==> config.mk <==
export PLATFORM = ihp-sg13g2
export DESIGN_NAME = alarm_notification_dispatcher
export DESIGN_NICKNAME = d
export VERILOG_FILES = /design/src/rtl/alarm_notification_dispatcher.sv
export SDC_FILE = /design/constraint.sdc
export NUM_CORES = 1
export LEC_CHECK = 0
export BUFFER_PORTS_ARGS = -buffer_cell sg13g2_buf_2
export CAP_MARGIN = 25
export CORE_UTILIZATION = 60
export CTS_BUF_LIST = sg13g2_buf_4
export DETAILED_ROUTE_END_ITERATION = 10
export PLACE_DENSITY = 0.84
export SYNTH_ARGS = -nofsm -noshare
export SYNTH_HDL_FRONTEND = slang
export SYNTH_SLANG_ARGS = --single-unit
==> constraint.sdc <==
create_clock -name clock -period 1.5 [get_ports clock]
set_input_delay 0.3 -clock clock [delete_from_list [all_inputs] [get_ports clock]]
set_output_delay 0.3 -clock clock [all_outputs]
set_load 0.02 [all_outputs]
==> src/rtl/alarm_notification_dispatcher.sv <==
// Debounces the health controller's severity code, then runs the caregiver
// req/ack notification with retry gaps, escalation buzzer and severity upgrades.
module alarm_notification_dispatcher #(
  parameter int CONFIRM_CYCLES   = 3,
  parameter int ACK_TIMEOUT      = 16,
  parameter int MAX_RETRIES      = 2,
  parameter int BUZZ_HALF_PERIOD = 4
) (
  input  logic       clock,
  input  logic       resetN,
  input  logic [2:0] abnormalityWarning,
  input  logic       caregiverAck,
  input  logic       clearAlarm,
  output logic       notifyRequest,
  output logic [2:0] notifySeverity,
  output logic       alarmActive,
  output logic       escalated,
  output logic       buzzer
);

  localparam int CW = $clog2(CONFIRM_CYCLES + 1);
  localparam int TW = $clog2(ACK_TIMEOUT + 1);
  localparam int RW = (MAX_RETRIES > 0) ? $clog2(MAX_RETRIES + 1) : 1;
  localparam int BW = $clog2(BUZZ_HALF_PERIOD + 1);

  localparam logic [CW-1:0] CONFIRM_LAST = CW'(CONFIRM_CYCLES);
  localparam logic [TW-1:0] TIMER_LAST   = TW'(ACK_TIMEOUT - 1);
  localparam logic [RW-1:0] RETRY_MAX    = RW'(MAX_RETRIES);
  localparam logic [BW-1:0] BUZZ_LAST    = BW'(BUZZ_HALF_PERIOD - 1);

  typedef enum logic [2:0] {
    IDLE, CONFIRM, NOTIFY, GAP, ESCALATED, ACKED
  } state_e;

  state_e        state_q, state_d;
  logic [2:0]    cand_q, cand_d;
  logic [CW-1:0] count_q, count_d;
  logic [TW-1:0] timer_q, timer_d;
  logic [RW-1:0] retries_q, retries_d;
  logic [BW-1:0] buzzCnt_q, buzzCnt_d;
  logic [2:0]    sev_q, sev_d;
  logic          req_q, req_d;
  logic          active_q, active_d;
  logic          esc_q, esc_d;
  logic          buzz_q, buzz_d;
  logic [CW-1:0] cntNext;
  logic          upgrade;

  assign upgrade = abnormalityWarning > sev_q;

  always_comb begin
    state_d   = state_q;
    cand_d    = cand_q;
    count_d   = count_q;
    timer_d   = timer_q;
    retries_d = retries_q;
    buzzCnt_d = '0;
    sev_d     = sev_q;
    buzz_d    = 1'b0;
    cntNext   = CW'(1);

    case (state_q)
      IDLE: begin
        if (abnormalityWarning != 3'd0) begin
          cand_d  = abnormalityWarning;
          count_d = CW'(1);
          if (CONFIRM_CYCLES == 1) begin
            state_d   = NOTIFY;
            sev_d     = abnormalityWarning;
            count_d   = '0;
            timer_d   = '0;
            retries_d = '0;
          end else begin
            state_d = CONFIRM;
          end
        end
      end
      CONFIRM: begin
        if (abnormalityWarning == 3'd0) begin
          state_d = IDLE;
          cand_d  = 3'd0;
          count_d = '0;
        end else begin
          cntNext = (abnormalityWarning == cand_q) ? count_q + CW'(1) : CW'(1);
          cand_d  = abnormalityWarning;
          count_d = cntNext;
          if (cntNext == CONFIRM_LAST) begin
            state_d   = NOTIFY;
            sev_d     = abnormalityWarning;
            count_d   = '0;
            timer_d   = '0;
            retries_d = '0;
          end
        end
      end
      NOTIFY: begin
        // Upgrade outranks ack, and ack outranks timeout on the same edge.
        if (upgrade) begin
          sev_d   = abnormalityWarning;
          timer_d = '0;
        end else if (caregiverAck) begin
          state_d = ACKED;
        end else if (timer_q == TIMER_LAST) begin
          if (retries_q < RETRY_MAX) begin
            state_d   = GAP;
            retries_d = retries_q + RW'(1);
          end else begin
            state_d = ESCALATED;
            buzz_d  = 1'b1;
          end
        end else begin
          timer_d = timer_q + TW'(1);
        end
      end
      GAP: begin
        state_d = NOTIFY;
        timer_d = '0;
        if (upgrade) sev_d = abnormalityWarning;
      end
      ESCALATED: begin
        if (buzzCnt_q == BUZZ_LAST) begin
          buzz_d    = ~buzz_q;
          buzzCnt_d = '0;
        end else begin
          buzz_d    = buzz_q;
          buzzCnt_d = buzzCnt_q + BW'(1);
        end
        if (upgrade) begin
          sev_d = abnormalityWarning;
        end else if (caregiverAck) begin
          state_d   = ACKED;
          buzz_d    = 1'b0;
          buzzCnt_d = '0;
        end
      end
      ACKED: begin
        if (upgrade) begin
          state_d   = NOTIFY;
          sev_d     = abnormalityWarning;
          timer_d   = '0;
          retries_d = '0;
        end else if (clearAlarm && abnormalityWarning == 3'd0) begin
          state_d   = IDLE;
          sev_d     = 3'd0;
          timer_d   = '0;
          retries_d = '0;
        end
      end
      default: state_d = IDLE;
    endcase

    req_d    = (state_d == NOTIFY) || (state_d == ESCALATED);
    active_d = (state_d != IDLE) && (state_d != CONFIRM);
    esc_d    = (state_d == ESCALATED);
  end

  always_ff @(posedge clock or negedge resetN) begin
    if (!resetN) begin
      state_q   <= IDLE;
      cand_q    <= 3'd0;
      count_q   <= '0;
      timer_q   <= '0;
      retries_q <= '0;
      buzzCnt_q <= '0;
      sev_q     <= 3'd0;
      req_q     <= 1'b0;
      active_q  <= 1'b0;
      esc_q     <= 1'b0;
      buzz_q    <= 1'b0;
    end else begin
      state_q   <= state_d;
      cand_q    <= cand_d;
      count_q   <= count_d;
      timer_q   <= timer_d;
      retries_q <= retries_d;
      buzzCnt_q <= buzzCnt_d;
      sev_q     <= sev_d;
      req_q     <= req_d;
      active_q  <= active_d;
      esc_q     <= esc_d;
      buzz_q    <= buzz_d;
    end
  end

  assign notifyRequest  = req_q;
  assign notifySeverity = sev_q;
  assign alarmActive    = active_q;
  assign escalated      = esc_q;
  assign buzzer         = buzz_q;

endmodule

Yosys cells after proc, flatten, opt, wreduce, memory -nomap -nowiden --
Cells that the tools add are included.
Cells by class: add/subtract/negate cells 4, $mul 0, div/mod/pow operators 0, $lt $le $gt $ge 2, equality and inequality tests 23, shift operators 0, muxes and demuxes 55, bitwise gates (word level) 1, reductions and logical operators 16
Operators by type and width (number):
- $mux W3 | 22
- $mux W5 | 7
- $mux W2 | 12
- $pmux W5 S4 | 1
- $pmux W3 S6 | 1
- $ne A2 B2 Y1 const B | 7
- $eq A3 B2 Y1 const B | 4
- $reduce_bool A3 Y1 | 4
- $eq A3 B3 Y1 const B | 3
- $ne A3 B3 Y1 const B | 3
- $pmux W3 S3 | 1
- $reduce_and A8 Y1 | 1
- $mux W1 | 7
- $logic_not A3 Y1 | 2
- $pmux W2 S3 | 1
- $pmux W3 S2 | 1
- $reduce_and A6 Y1 | 1
- $add A5 B1 Y5 const B | 1
- $eq A5 B4 Y1 const B | 1
- $reduce_and A5 Y1 | 1
- $add A2 B1 Y2 const B | 2
- $pmux W2 S2 | 1
- $reduce_bool A4 Y1 | 1
- $add A3 B1 Y3 const B | 1
- 14 further kinds | 15
Word-level totals: flip-flop bits (word level) 25, bits in latches 0, memory bits (writable) 0, ROM bits 0, input bits 7, output and inout bits 7, logic and storage cells 112, memories kept 0

Depth between registers and ports, before layout --
Gate-level depths: netlist (run 1).
depth in word-level cells 8, gate-level depth with buffers 7, depth with buffers taken out 6

Worst setup path after synthesis (run 1) --
Ideal clock, no wire load.
path type input -> register, start point input abnormalityWarning[1], end point register sev_q[2], in the netlist notifySeverity[2], library setup time 0.122 ns, data arrival time 1.250 ns, data required time 1.378 ns, slack 0.128 ns, stages on the path 7, path buffers 1, cell sequence inv_1 a221oi_1 or3_1 buf_4 a21o_1 a221oi_1 mux2_1
On the way: longest elaborated chain between the ends 5, elaborated cells on any way between the ends 13, those cells by class order compare: 1; eq/ne: 6; mux: 3; reduce/logical: 3
RTL lines:
- start, declared | line 11 | input logic [2:0] abnormalityWarning,
- $eq A3 B3 Y1 | line 84 | cntNext = (abnormalityWarning == cand_q) ? count_q + CW'(1) : CW'(1);
- $mux W2 | line 84
- $eq A2 B2 Y1 | line 87 | if (cntNext == CONFIRM_LAST) begin
- $ne A2 B2 Y1 (no line)
- $reduce_and A5 Y1 (no line)
- end signal, assigned | line 177 | sev_q <= sev_d;
- end, declared | line 41 | logic [2:0] sev_q, sev_d;
Parallel ways exist; a longest one is shown, timed or not. A chain may end at the register's enable or synchronous reset.

Final worst setup path (run 1) --
start point register sev_q[2], in the netlist notifySeverity[2], end point register sev_q[0], in the netlist notifySeverity[0]
On the way: longest elaborated chain between the ends 3, elaborated cells on any way between the ends 6, those cells by class order compare: 1; eq/ne: 2; mux: 2; reduce/logical: 1
RTL lines:
- $gt A3 B3 Y1 * | line 49 | assign upgrade = abnormalityWarning > sev_q;
- $ne A3 B3 Y1 (no line) (tied with other cells)
- $reduce_and A5 Y1 (no line) / $pmux W3 S3 (equally long branches)
Mark *: on every way between the ends. The rest lies on a longest branch, timed or not.

==> results of run 1 <==
registers in the layout (all words and copies together), names as in the netlist:
register        cells
alarmActive         1
notifyRequest       1
timer_q             5
escalated           1
count_q             2
retries_q           2
notifySeverity      3
buzzCnt_q           3
buzzer              1
cand_q              3
state_q             3
worst max path at each step:
stage	startpoint	endpoint	slack, ns	cells past startpoint
finish	notifySeverity[2]$_DFFE_PN0P_	notifySeverity[0]$_DFFE_PN0P_	0.16	6
global placement	abnormalityWarning[0]	timer_q[0]$_DFFE_PN0P_	0.06	7
global route	notifySeverity[2]$_DFFE_PN0P_	notifySeverity[1]$_DFFE_PN0P_	0.07	6
floorplan	abnormalityWarning[1]	notifySeverity[2]$_DFFE_PN0P_	0.13	7
CTS	notifySeverity[2]$_DFFE_PN0P_	notifySeverity[1]$_DFFE_PN0P_	0.15	6
detailed placement	abnormalityWarning[2]	notifySeverity[0]$_DFFE_PN0P_	0.01	7
layout by cell type (no fill, tap or decap):
master	count
inv_2	1
nand2_1	15
a21oi_1	12
nand2b_2	1
a21o_1	4
buf_2	13
and2_2	1
a22oi_1	2
inv_1	12
xnor2_1	3
nand2b_1	5
a21oi_2	1
nand3_1	2
and4_1	1
inv_4	1
buf_4	5
nor4_1	1
mux2_1	7
or4_1	3
or3_1	2
buf_1	17
or2_1	2
nand3b_1	3
nor2b_1	7
o21ai_1	19
nor2_1	17
and2_1	5
or3_2	1
dfrbpq_1	25
nor2_2	1
xor2_1	3
nor2b_2	1
nor3_1	10
nand4_1	1
a221oi_1	5
cells in the mapped netlist (all sizes together):
cell type	n	area (µm²)
nand2	15	109
and2	6	56.2
or3	3	39.9
a22oi	2	21.7
nand4	1	10.9
nand2b	6	59.9
nor3	10	90.7
nor2	18	134
or2	2	18.1
nor2b	8	76.2
o21ai	19	172
xnor2	3	43.5
a21o	4	50.8
mux2	7	127
buf	5	114
nand3b	3	38.1
nand3	2	18.1
a21oi	13	123
inv	11	67.1
a221oi	5	72.6
xor2	3	43.5
nor4	1	10.9
or4	3	43.5
and4	1	14.5
dfrbpq	25	1220
final cells by class:
cell class / instances / area [µm²] / share of cell area (%)
clock buffer: 5 / 72.6 / 2.42
timing repair buffer: 30 / 241 / 8.05
clock inverter: 3 / 16.3 / 0.545
sequential: 25 / 1220 / 40.9
multi-input combinational: 135 / 1380 / 45.9
inverter: 11 / 67.1 / 2.24
worst max-delay path: stages (launching register included):
cell and delay [ns]:
dfrbpq_1 0.23, nor2b_1 0.13, nor3_1 0.07, or3_1 0.17
buf_1 0.12, a221oi_1 0.30, mux2_1 0.22
logic make-up after synthesis:
logic type	count (synthesis)	share of synthesized area, %
AO/OA/AOI/OAI	43	15.8
XOR/XNOR	6	3.13
buffers and inverters	16	6.52
flip-flops	25	44.0
multiplexers	7	4.57
AND/OR/NAND/NOR	79	25.9
stage by stage:
| stage | hold slack, ns | instances |
|---|---|---|
| 2_1_floorplan | 0.250 | 176 |
| 3_3_place_gp | 0.258 | 201 |
| 3_5_place_dp | 0.261 | 201 |
| 4_1_cts | 0.273 | 209 |
| 5_1_grt | 0.286 | 209 |
| 6_report | 0.272 | 209 |
routing by layer:
layer | up-vias | track usage, %
Metal4 | 0 | 0.184
Metal3 | 51 | 9.41
Metal5 | - | 0
Metal1 | 699 | -
Metal2 | 606 | 17.1
power groups by stage:
stage               Combinational [µW]  Clock, µW  Sequential [µW]
floorplan                          318          0             1100
global placement                   417          0             1080
detailed placement                 428          0             1090
CTS                                432        272             1070
global route                       474        300             1080
finish                             434        265             1070
==> impl_metrics.tcl, run 1 <==
set metrics [dict create \
    rsz0062_at_grt "false" \
    synth-seq-area-share_pct 44.0 \
    synthesis.nets 183 \
    grt_pass1_wl_um 7750 \
    cp_max_fo 5 \
    top_layer_used "Metal4" \
    drive_gt1_share_pct 12.4 \
    place.gp.congestion 0.482 \
    htree_levels 2 \
    metal3_length_um 1930 \
    reg2reg_depth 6 \
    vias 1356 \
    drt_iter0_drc 137 \
    synth.distinct_cells 36 \
    p_int_uw 1350 \
    r2r-end "notifySeverity[0]$_DFFE_PN0P_" \
    switching_share_pct 23.9 \
    drv_cap 0 \
    clk_path_buf_depth 2 \
    detailedPlace.worstSlack_ns 0.0106 \
    slew_viol_final 0 \
    antenna_found_initial 0 \
    rrSetupSlack_ns 0.16 \
    cts_buffers 5 \
    synth_area_um2 2780 \
    avgSynthCellArea_um2 15.8 \
    cp.required_ns 1.58 \
    crit_arrival_ns 1.42 \
    insertion_delay_ns 0.19 \
    wire_per_inst_um 21.9 \
    coreArea_um2 4350 \
    design_area_um2 3000 \
    die_area_um2 10600 \
    hold_viol 0 \
    ys_ff_latch 25 \
    wl_metal4_um 214 \
    antenna_cells 0 \
    numClockSinks 25 \
    ant_nets 0 \
    drc 0 \
    grt_pass1_vias 1327 \
    ir_worst_vdd_mv 8.17 \
    die_h_um 103 \
    powerDensity_nw_per_um2 592 \
    die_x_um 103 \
    tightest_slew_ns 0.306 \
    period_needed_ns 1.34 \
    metal2_length_um 2430 \
    final_nets 215 \
    finalCoreUtilization_pct 68.9 \
    hold_depth 2 \
    post_dp_cell_area_um2 2910 \
    crit_path_end_kind "flip-flop" \
    setup_ws_ns 0.157 \
    crit_type "reg2reg" \
    max_clock_freq_mhz 745 \
    p_sw_uw 424 \
    p_comb_share_pct 24.5 \
    status "finished clean" \
    firstDrtPassIters 4 \
    root_buffer "buf_4" \
    fin_crit_sh_pct 89.5 \
    seq_power_share_pct 60.6 \
    overflow 0 \
    fillers 225 \
    post-cts-setup-buffer-count 0 \
    p_clk_share_pct 14.9 \
    r2r_start "notifySeverity[2]$_DFFE_PN0P_" \
    fin_skew_ns 0.00511 \
    postCtsHoldBufs 0 \
    worst_setup_path_start_kind "flip-flop" \
    ys.warnings.count 1 \
    vias_per_cell 6.49 \
    setup_violations 0 \
    grt_max_degree 9 \
    wirelength_um 4570 \
    area_growth_pct 7.76 \
    detailed_place_hpwl_um 3620 \
    hold_class "reg2reg" \
    power_leakage_uw 0.0959 \
    std_cell_rows 17 \
    syn_inst 176 \
    io_buffers 13 \
    start_util_pct 64.0 \
    io_pins 14 \
    grtUsageTotal_pct 6.41 \
    path_clk_slew_ns 0.04 \
    min_from "buzzCnt_q[2]$_DFF_PN0_" \
    cts_tree "built" \
    drv_fanout 0 \
    slew_headroom_pct 87.8 \
    n_tap_cell 0 \
    fin_total_pwr_uw 1770 \
    cts_resized 0 \
    setup_tns_ns 0 \
    holdPathEnd "buzzCnt_q[2]$_DFF_PN0_" \
]
Note: power is estimated with default switching activity, not from simulation.
==> run 2: changes to the inputs <==
--- a/config.mk
+++ b/config.mk
@@ -7,8 +7,9 @@
 export LEC_CHECK = 0
 export BUFFER_PORTS_ARGS = -buffer_cell sg13g2_buf_2
 export CAP_MARGIN = 25
+export CORE_MARGIN = 20
 export CORE_UTILIZATION = 60
-export CTS_BUF_LIST = sg13g2_buf_4
+export CTS_BUF_LIST = sg13g2_buf_8
 export DETAILED_ROUTE_END_ITERATION = 10
 export PLACE_DENSITY = 0.84
 export SYNTH_ARGS = -nofsm -noshare
==> run 2 against run 1 <==
- first-iteration DRC count is 28% lower
- sequential share of layout area is 0.42 points lower
- sequential power hardly changed
- combinational power hardly changed
- power is 8.7% higher
==> impl_metrics.tcl, run 2 (synthesis results as in run 1) <==
set metrics [dict create \
    status "finished clean" \
    worst_setup_path_start_kind "input port" \
    metal3_length_um 2020 \
    detailed_place_hpwl_um 3620 \
    slowest_delay_ns 0.21 \
    io_buffers 13 \
    post-cts-setup-buffer-count 0 \
    finalCoreUtilization_pct 69.6 \
    die_area_um2 11700 \
    cp.buffers_inverters 1 \
    vias_per_cell 6.51 \
    postCtsHoldBufs 0 \
    grt_pass1_wl_um 7730 \
    setup_tns_ns 0 \
    vias 1348 \
    htree_levels 2 \
    final_nets 213 \
    wire_per_inst_um 22.3 \
    metal2_length_um 2370 \
    ant_nets 0 \
    root_buffer "buf_8" \
    setup_violations 0 \
    final_cell_mix "dfrbpq_1 (25), o21ai_1 (19), nor2_1 (17)" \
    drive_gt1_share_pct 12.6 \
    die_h_um 108 \
    clk_path_buf_depth 2 \
    rrSetupSlack_ns 0.16 \
    place.gp.congestion 0.508 \
    crit_type "in2reg" \
    antenna_cells 0 \
    grtUsageTotal_pct 5.81 \
    hold_class "reg2reg" \
    io_pins 14 \
    insertion_delay_ns 0.15 \
    max_clock_freq_mhz 727 \
    tightest_slew_ns 0.301 \
    fillers 209 \
    crit_top_cell "o21ai_1" \
    fin_crit_sh_pct 91.7 \
    drt_iter0_drc 99 \
    ir_worst_vdd_mv 5.97 \
    area_growth_pct 8.87 \
    drv_cap 0 \
    wl_metal4_um 241 \
    path_delay_family "simple AND/OR/NAND/NOR gates" \
    power_leakage_uw 0.0998 \
    fin_skew_ns 0.00416 \
    slew_viol_final 0 \
    rsz0062_at_grt "false" \
    path_clk_slew_ns 0.03 \
    top_register "timer_q" \
    cts_tree "built" \
    overflow 0 \
    hold_viol 0 \
    start_util_pct 64.0 \
    drc 0 \
    crit_arrival_ns 1.40 \
    path_cells "buf_2 > xor2_1 > or3_2 > nor3_1 > o21ai_1 > o21ai_1 > mux2_1" \
    die_x_um 108 \
    coreArea_um2 4350 \
    cp_slowest_cell "or3_2" \
    powerDensity_nw_per_um2 636 \
    crit_path_end_kind "flip-flop" \
    cts_resized 0 \
    slew_headroom_pct 88.0 \
    antenna_found_initial 0 \
    largest_reg_flops 5 \
    dpl.cell_count 199 \
    cp_max_fo 6 \
    grt_max_degree 9 \
    cts_buffers 5 \
    wirelength_um 4620 \
    grt_pass1_vias 1330 \
    post_dp_cell_area_um2 2890 \
    n_tap_cell 0 \
    numClockSinks 25 \
    design_area_um2 3030 \
    std_cell_rows 17 \
    drv_fanout 0 \
    final_cells 207 \
    layout_commonest_cell "dfrbpq_1" \
    cp.required_ns 1.53 \
    period_needed_ns 1.37 \
    firstDrtPassIters 4 \
]
[run 2: metrics by stage]
step	total power, µW	setup WS, ns	hold WS (ns)
CTS	1930	0.164	0.279
global placement	1500	0.0489	0.259
finish	1930	0.125	0.277
floorplan	1420	0.128	0.250
detailed placement	1510	0.0118	0.263
global route	2000	0.0647	0.290
[run 2: metal layers]
layer,up-vias,GRT usage [%],share of wire (%)
Metal1,693,-,-
Metal2,612,15.7,51
Metal3,43,8.49,44
Metal4,0,0,5.2
Metal5,-,0,0
[run 2: where the power goes]
part	internal, µW	total [µW]	switching (µW)
logic	197	431	234
registers	1030	1080	54.4
clock network	252	416	164
[run 2: final timing paths]
| kind | startpoint | end | depth (start not counted) |
|---|---|---|---|
| min in group asynchronous | resetN | notifySeverity[1]$_DFFE_PN0P_ | 1 |
| max | abnormalityWarning[0] | timer_q[0]$_DFFE_PN0P_ | 7 |
| max reg2reg | notifySeverity[2]$_DFFE_PN0P_ | notifySeverity[2]$_DFFE_PN0P_ | 6 |
| max in group asynchronous | resetN | state_q[1]$_DFF_PN0_ | 2 |
| min | buzzCnt_q[2]$_DFF_PN0_ | buzzCnt_q[2]$_DFF_PN0_ | 2 |
| min reg2reg | buzzCnt_q[2]$_DFF_PN0_ | buzzCnt_q[2]$_DFF_PN0_ | 2 |
[run 2: area by class of cell]
type                            count  area (µm²)  share of cell area (%)
Clock buffer                        5         118                    3.89
Clock inverter                      3        16.3                   0.539
Inverter                           11        67.1                    2.22
Multi-Input combinational cell    135        1380                    45.4
Sequential cell                    25        1220                    40.4
Timing Repair Buffer               28         227                    7.49
[run 2: tightest hold or removal path: cells and delay by family, from the launching register on]
| family | cells | cell delay (ns) |
|---|---|---|
| simple gates | 2 | 0.07 |
| flops | 1 | 0.18 |
==> run 3: changes to the inputs <==
--- a/config.mk
+++ b/config.mk
@@ -10,8 +10,9 @@
 export CORE_MARGIN = 20
 export CORE_UTILIZATION = 60
 export CTS_BUF_LIST = sg13g2_buf_8
+export CTS_CLUSTER_DIAMETER = 60
 export DETAILED_ROUTE_END_ITERATION = 10
-export PLACE_DENSITY = 0.84
+export PLACE_DENSITY = 0.8
 export SYNTH_ARGS = -nofsm -noshare
 export SYNTH_HDL_FRONTEND = slang
 export SYNTH_SLANG_ARGS = --single-unit
==> run 3 against run 2 <==
- first-iteration DRC count grew 5.1%
- setup slack gained 0.0071 ns
- largest cell class unchanged
- hold slack lost 0.0085 ns
- non-clock buffer count is the same
- design area is essentially flat
- via count grew 0.45%
- largest power group unchanged
- die area is the same
- power grew 0.21%
- sequential power is essentially flat
- global-route usage shrank 0.12 points
- flip-flop and latch count is the same
==> impl_metrics.tcl, run 3 (synthesis results as in run 1) <==
set metrics [dict create \
    status "finished clean" \
    final_cells 207 \
    hold_depth 2 \
    metal3_length_um 2050 \
    coreArea_um2 4350 \
    rrSetupSlack_ns 0.13 \
    largest_reg_flops 5 \
    antenna_found_initial 0 \
    io_buffers 13 \
    n_tap_cell 0 \
    drv_cap 0 \
    crit_path_end_kind "flip-flop" \
    slew_headroom_pct 87.7 \
    insertion_delay_ns 0.14 \
    wire_per_inst_um 23.0 \
    path_clk_slew_ns 0.03 \
    place.gp.congestion 0.497 \
    r2r_start "notifySeverity[2]$_DFFE_PN0P_" \
    rsz0062_at_grt "false" \
    htree_levels 2 \
    holdWs_ns 0.269 \
    cts_buffers 5 \
    wirelength_um 4760 \
    drc 0 \
    std_cell_rows 17 \
    reg2reg_depth 6 \
    powerDensity_nw_per_um2 637 \
    post-cts-setup-buffer-count 0 \
    drt_iter0_drc 104 \
    firstDrtPassIters 4 \
    grt_pass1_wl_um 7630 \
    overflow 0 \
    fillers 219 \
    numClockSinks 25 \
    path_cells "nor2b_1 > nor3_1 > or3_1 > a21o_1 > a221oi_1 > mux2_1" \
    tightest_slew_ns 0.309 \
    cts_resized 0 \
    top_register "timer_q" \
    power_leakage_uw 0.0975 \
    crit_type "reg2reg" \
    grt_pass1_vias 1303 \
    setup_violations 0 \
    detailed_place_hpwl_um 3670 \
    period_needed_ns 1.37 \
    postCtsHoldBufs 0 \
    cp_max_fo 6 \
    fin_skew_ns 0.00368 \
    vias 1354 \
    vias_per_cell 6.54 \
    root_buffer "buf_8" \
    drive_gt1_share_pct 13.0 \
    wl_metal4_um 193 \
    cts_tree "built" \
    slowest_delay_ns 0.28 \
    final_cell_mix "dfrbpq_1 (25), o21ai_1 (19), nor2_1 (17)" \
    holdPathEnd "buzzCnt_q[2]$_DFF_PN0_" \
    setup_ws_ns 0.132 \
    ant_nets 0 \
    grt_max_degree 9 \
    area_growth_pct 8.94 \
    grtUsageTotal_pct 5.69 \
    crit_arrival_ns 1.39 \
    dpl.cell_count 199 \
    cp.required_ns 1.52 \
    cp_slowest_cell "a221oi_1" \
    worst_setup_path_start_kind "flip-flop" \
    die_area_um2 11700 \
    metal2_length_um 2510 \
    clk_path_buf_depth 2 \
    drv_fanout 0 \
    start_util_pct 64.0 \
    die_x_um 108 \
    min_from "buzzCnt_q[2]$_DFF_PN0_" \
    final_nets 213 \
    die_h_um 108 \
    slew_viol_final 0 \
    layout_commonest_cell "dfrbpq_1" \
    max_clock_freq_mhz 731 \
    io_pins 14 \
    setup_tns_ns 0 \
    hold_viol 0 \
    hold_class "reg2reg" \
    r2r-end "notifySeverity[1]$_DFFE_PN0P_" \
    detailedPlace.worstSlack_ns 0.000139 \
    fin_crit_sh_pct 91.2 \
    ir_worst_vdd_mv 4.11 \
    antenna_cells 0 \
]
run 3: cell count changes in the layout (fill, tap and decap cells not counted):
| cell | change |
|---|---|
| buf_1 | -1 |
| buf_2 | +1 |
run 3: report_power, final:
group          switching, µW  internal [µW]
clock                    160            252
combinational            238            199
sequential              56.1           1030
run 3: layout make-up:
class,instances,area [µm²],share of cell area (%)
repair buffers,28,229,7.54
multi-input cells,135,1380,45.4
flip-flops and latches,25,1220,40.4
inverters,11,67.1,2.22
clock buffers,5,118,3.89
clock inverters,3,16.3,0.539
run 3: how the worst max path moves through the flow:
stage	from	end	slack (ns)	cells after the start
2_1_floorplan	abnormalityWarning[1]	notifySeverity[2]$_DFFE_PN0P_	0.13	7
3_3_place_gp	abnormalityWarning[0]	notifySeverity[0]$_DFFE_PN0P_	0.05	7
3_5_place_dp	abnormalityWarning[1]	notifySeverity[1]$_DFFE_PN0P_	0.0001	7
4_1_cts	notifySeverity[2]$_DFFE_PN0P_	notifySeverity[1]$_DFFE_PN0P_	0.11	6
5_1_grt	notifySeverity[2]$_DFFE_PN0P_	notifySeverity[1]$_DFFE_PN0P_	0.01	6
6_report	notifySeverity[2]$_DFFE_PN0P_	notifySeverity[1]$_DFFE_PN0P_	0.13	6
run 3: routing by layer:
metal | track usage [%] | vias up | part of all wire (%)
Metal2 | 15.1 | 614 | 53
Metal1 | - | 697 | -
Metal4 | 0.244 | 2 | 4.1
Metal3 | 8.40 | 41 | 43
Metal5 | 0 | - | 0.084
run 3: worst max-delay path, delay by kind of cell, from the launching register on:
family / cells / cell delay (ns)
compound gates: 2 / 0.40
flops: 1 / 0.22
mux: 1 / 0.22
simple gates: 3 / 0.41
run 3: per-stage QoR:
stage	util, %	cell area (µm²)	power, µW
floorplan	-	2780	1420
global placement	66.6	2900	1500
detailed placement	66.6	2900	1520
CTS	69.7	3030	1930
global route	69.7	3030	2010
finish	69.7	3030	1930
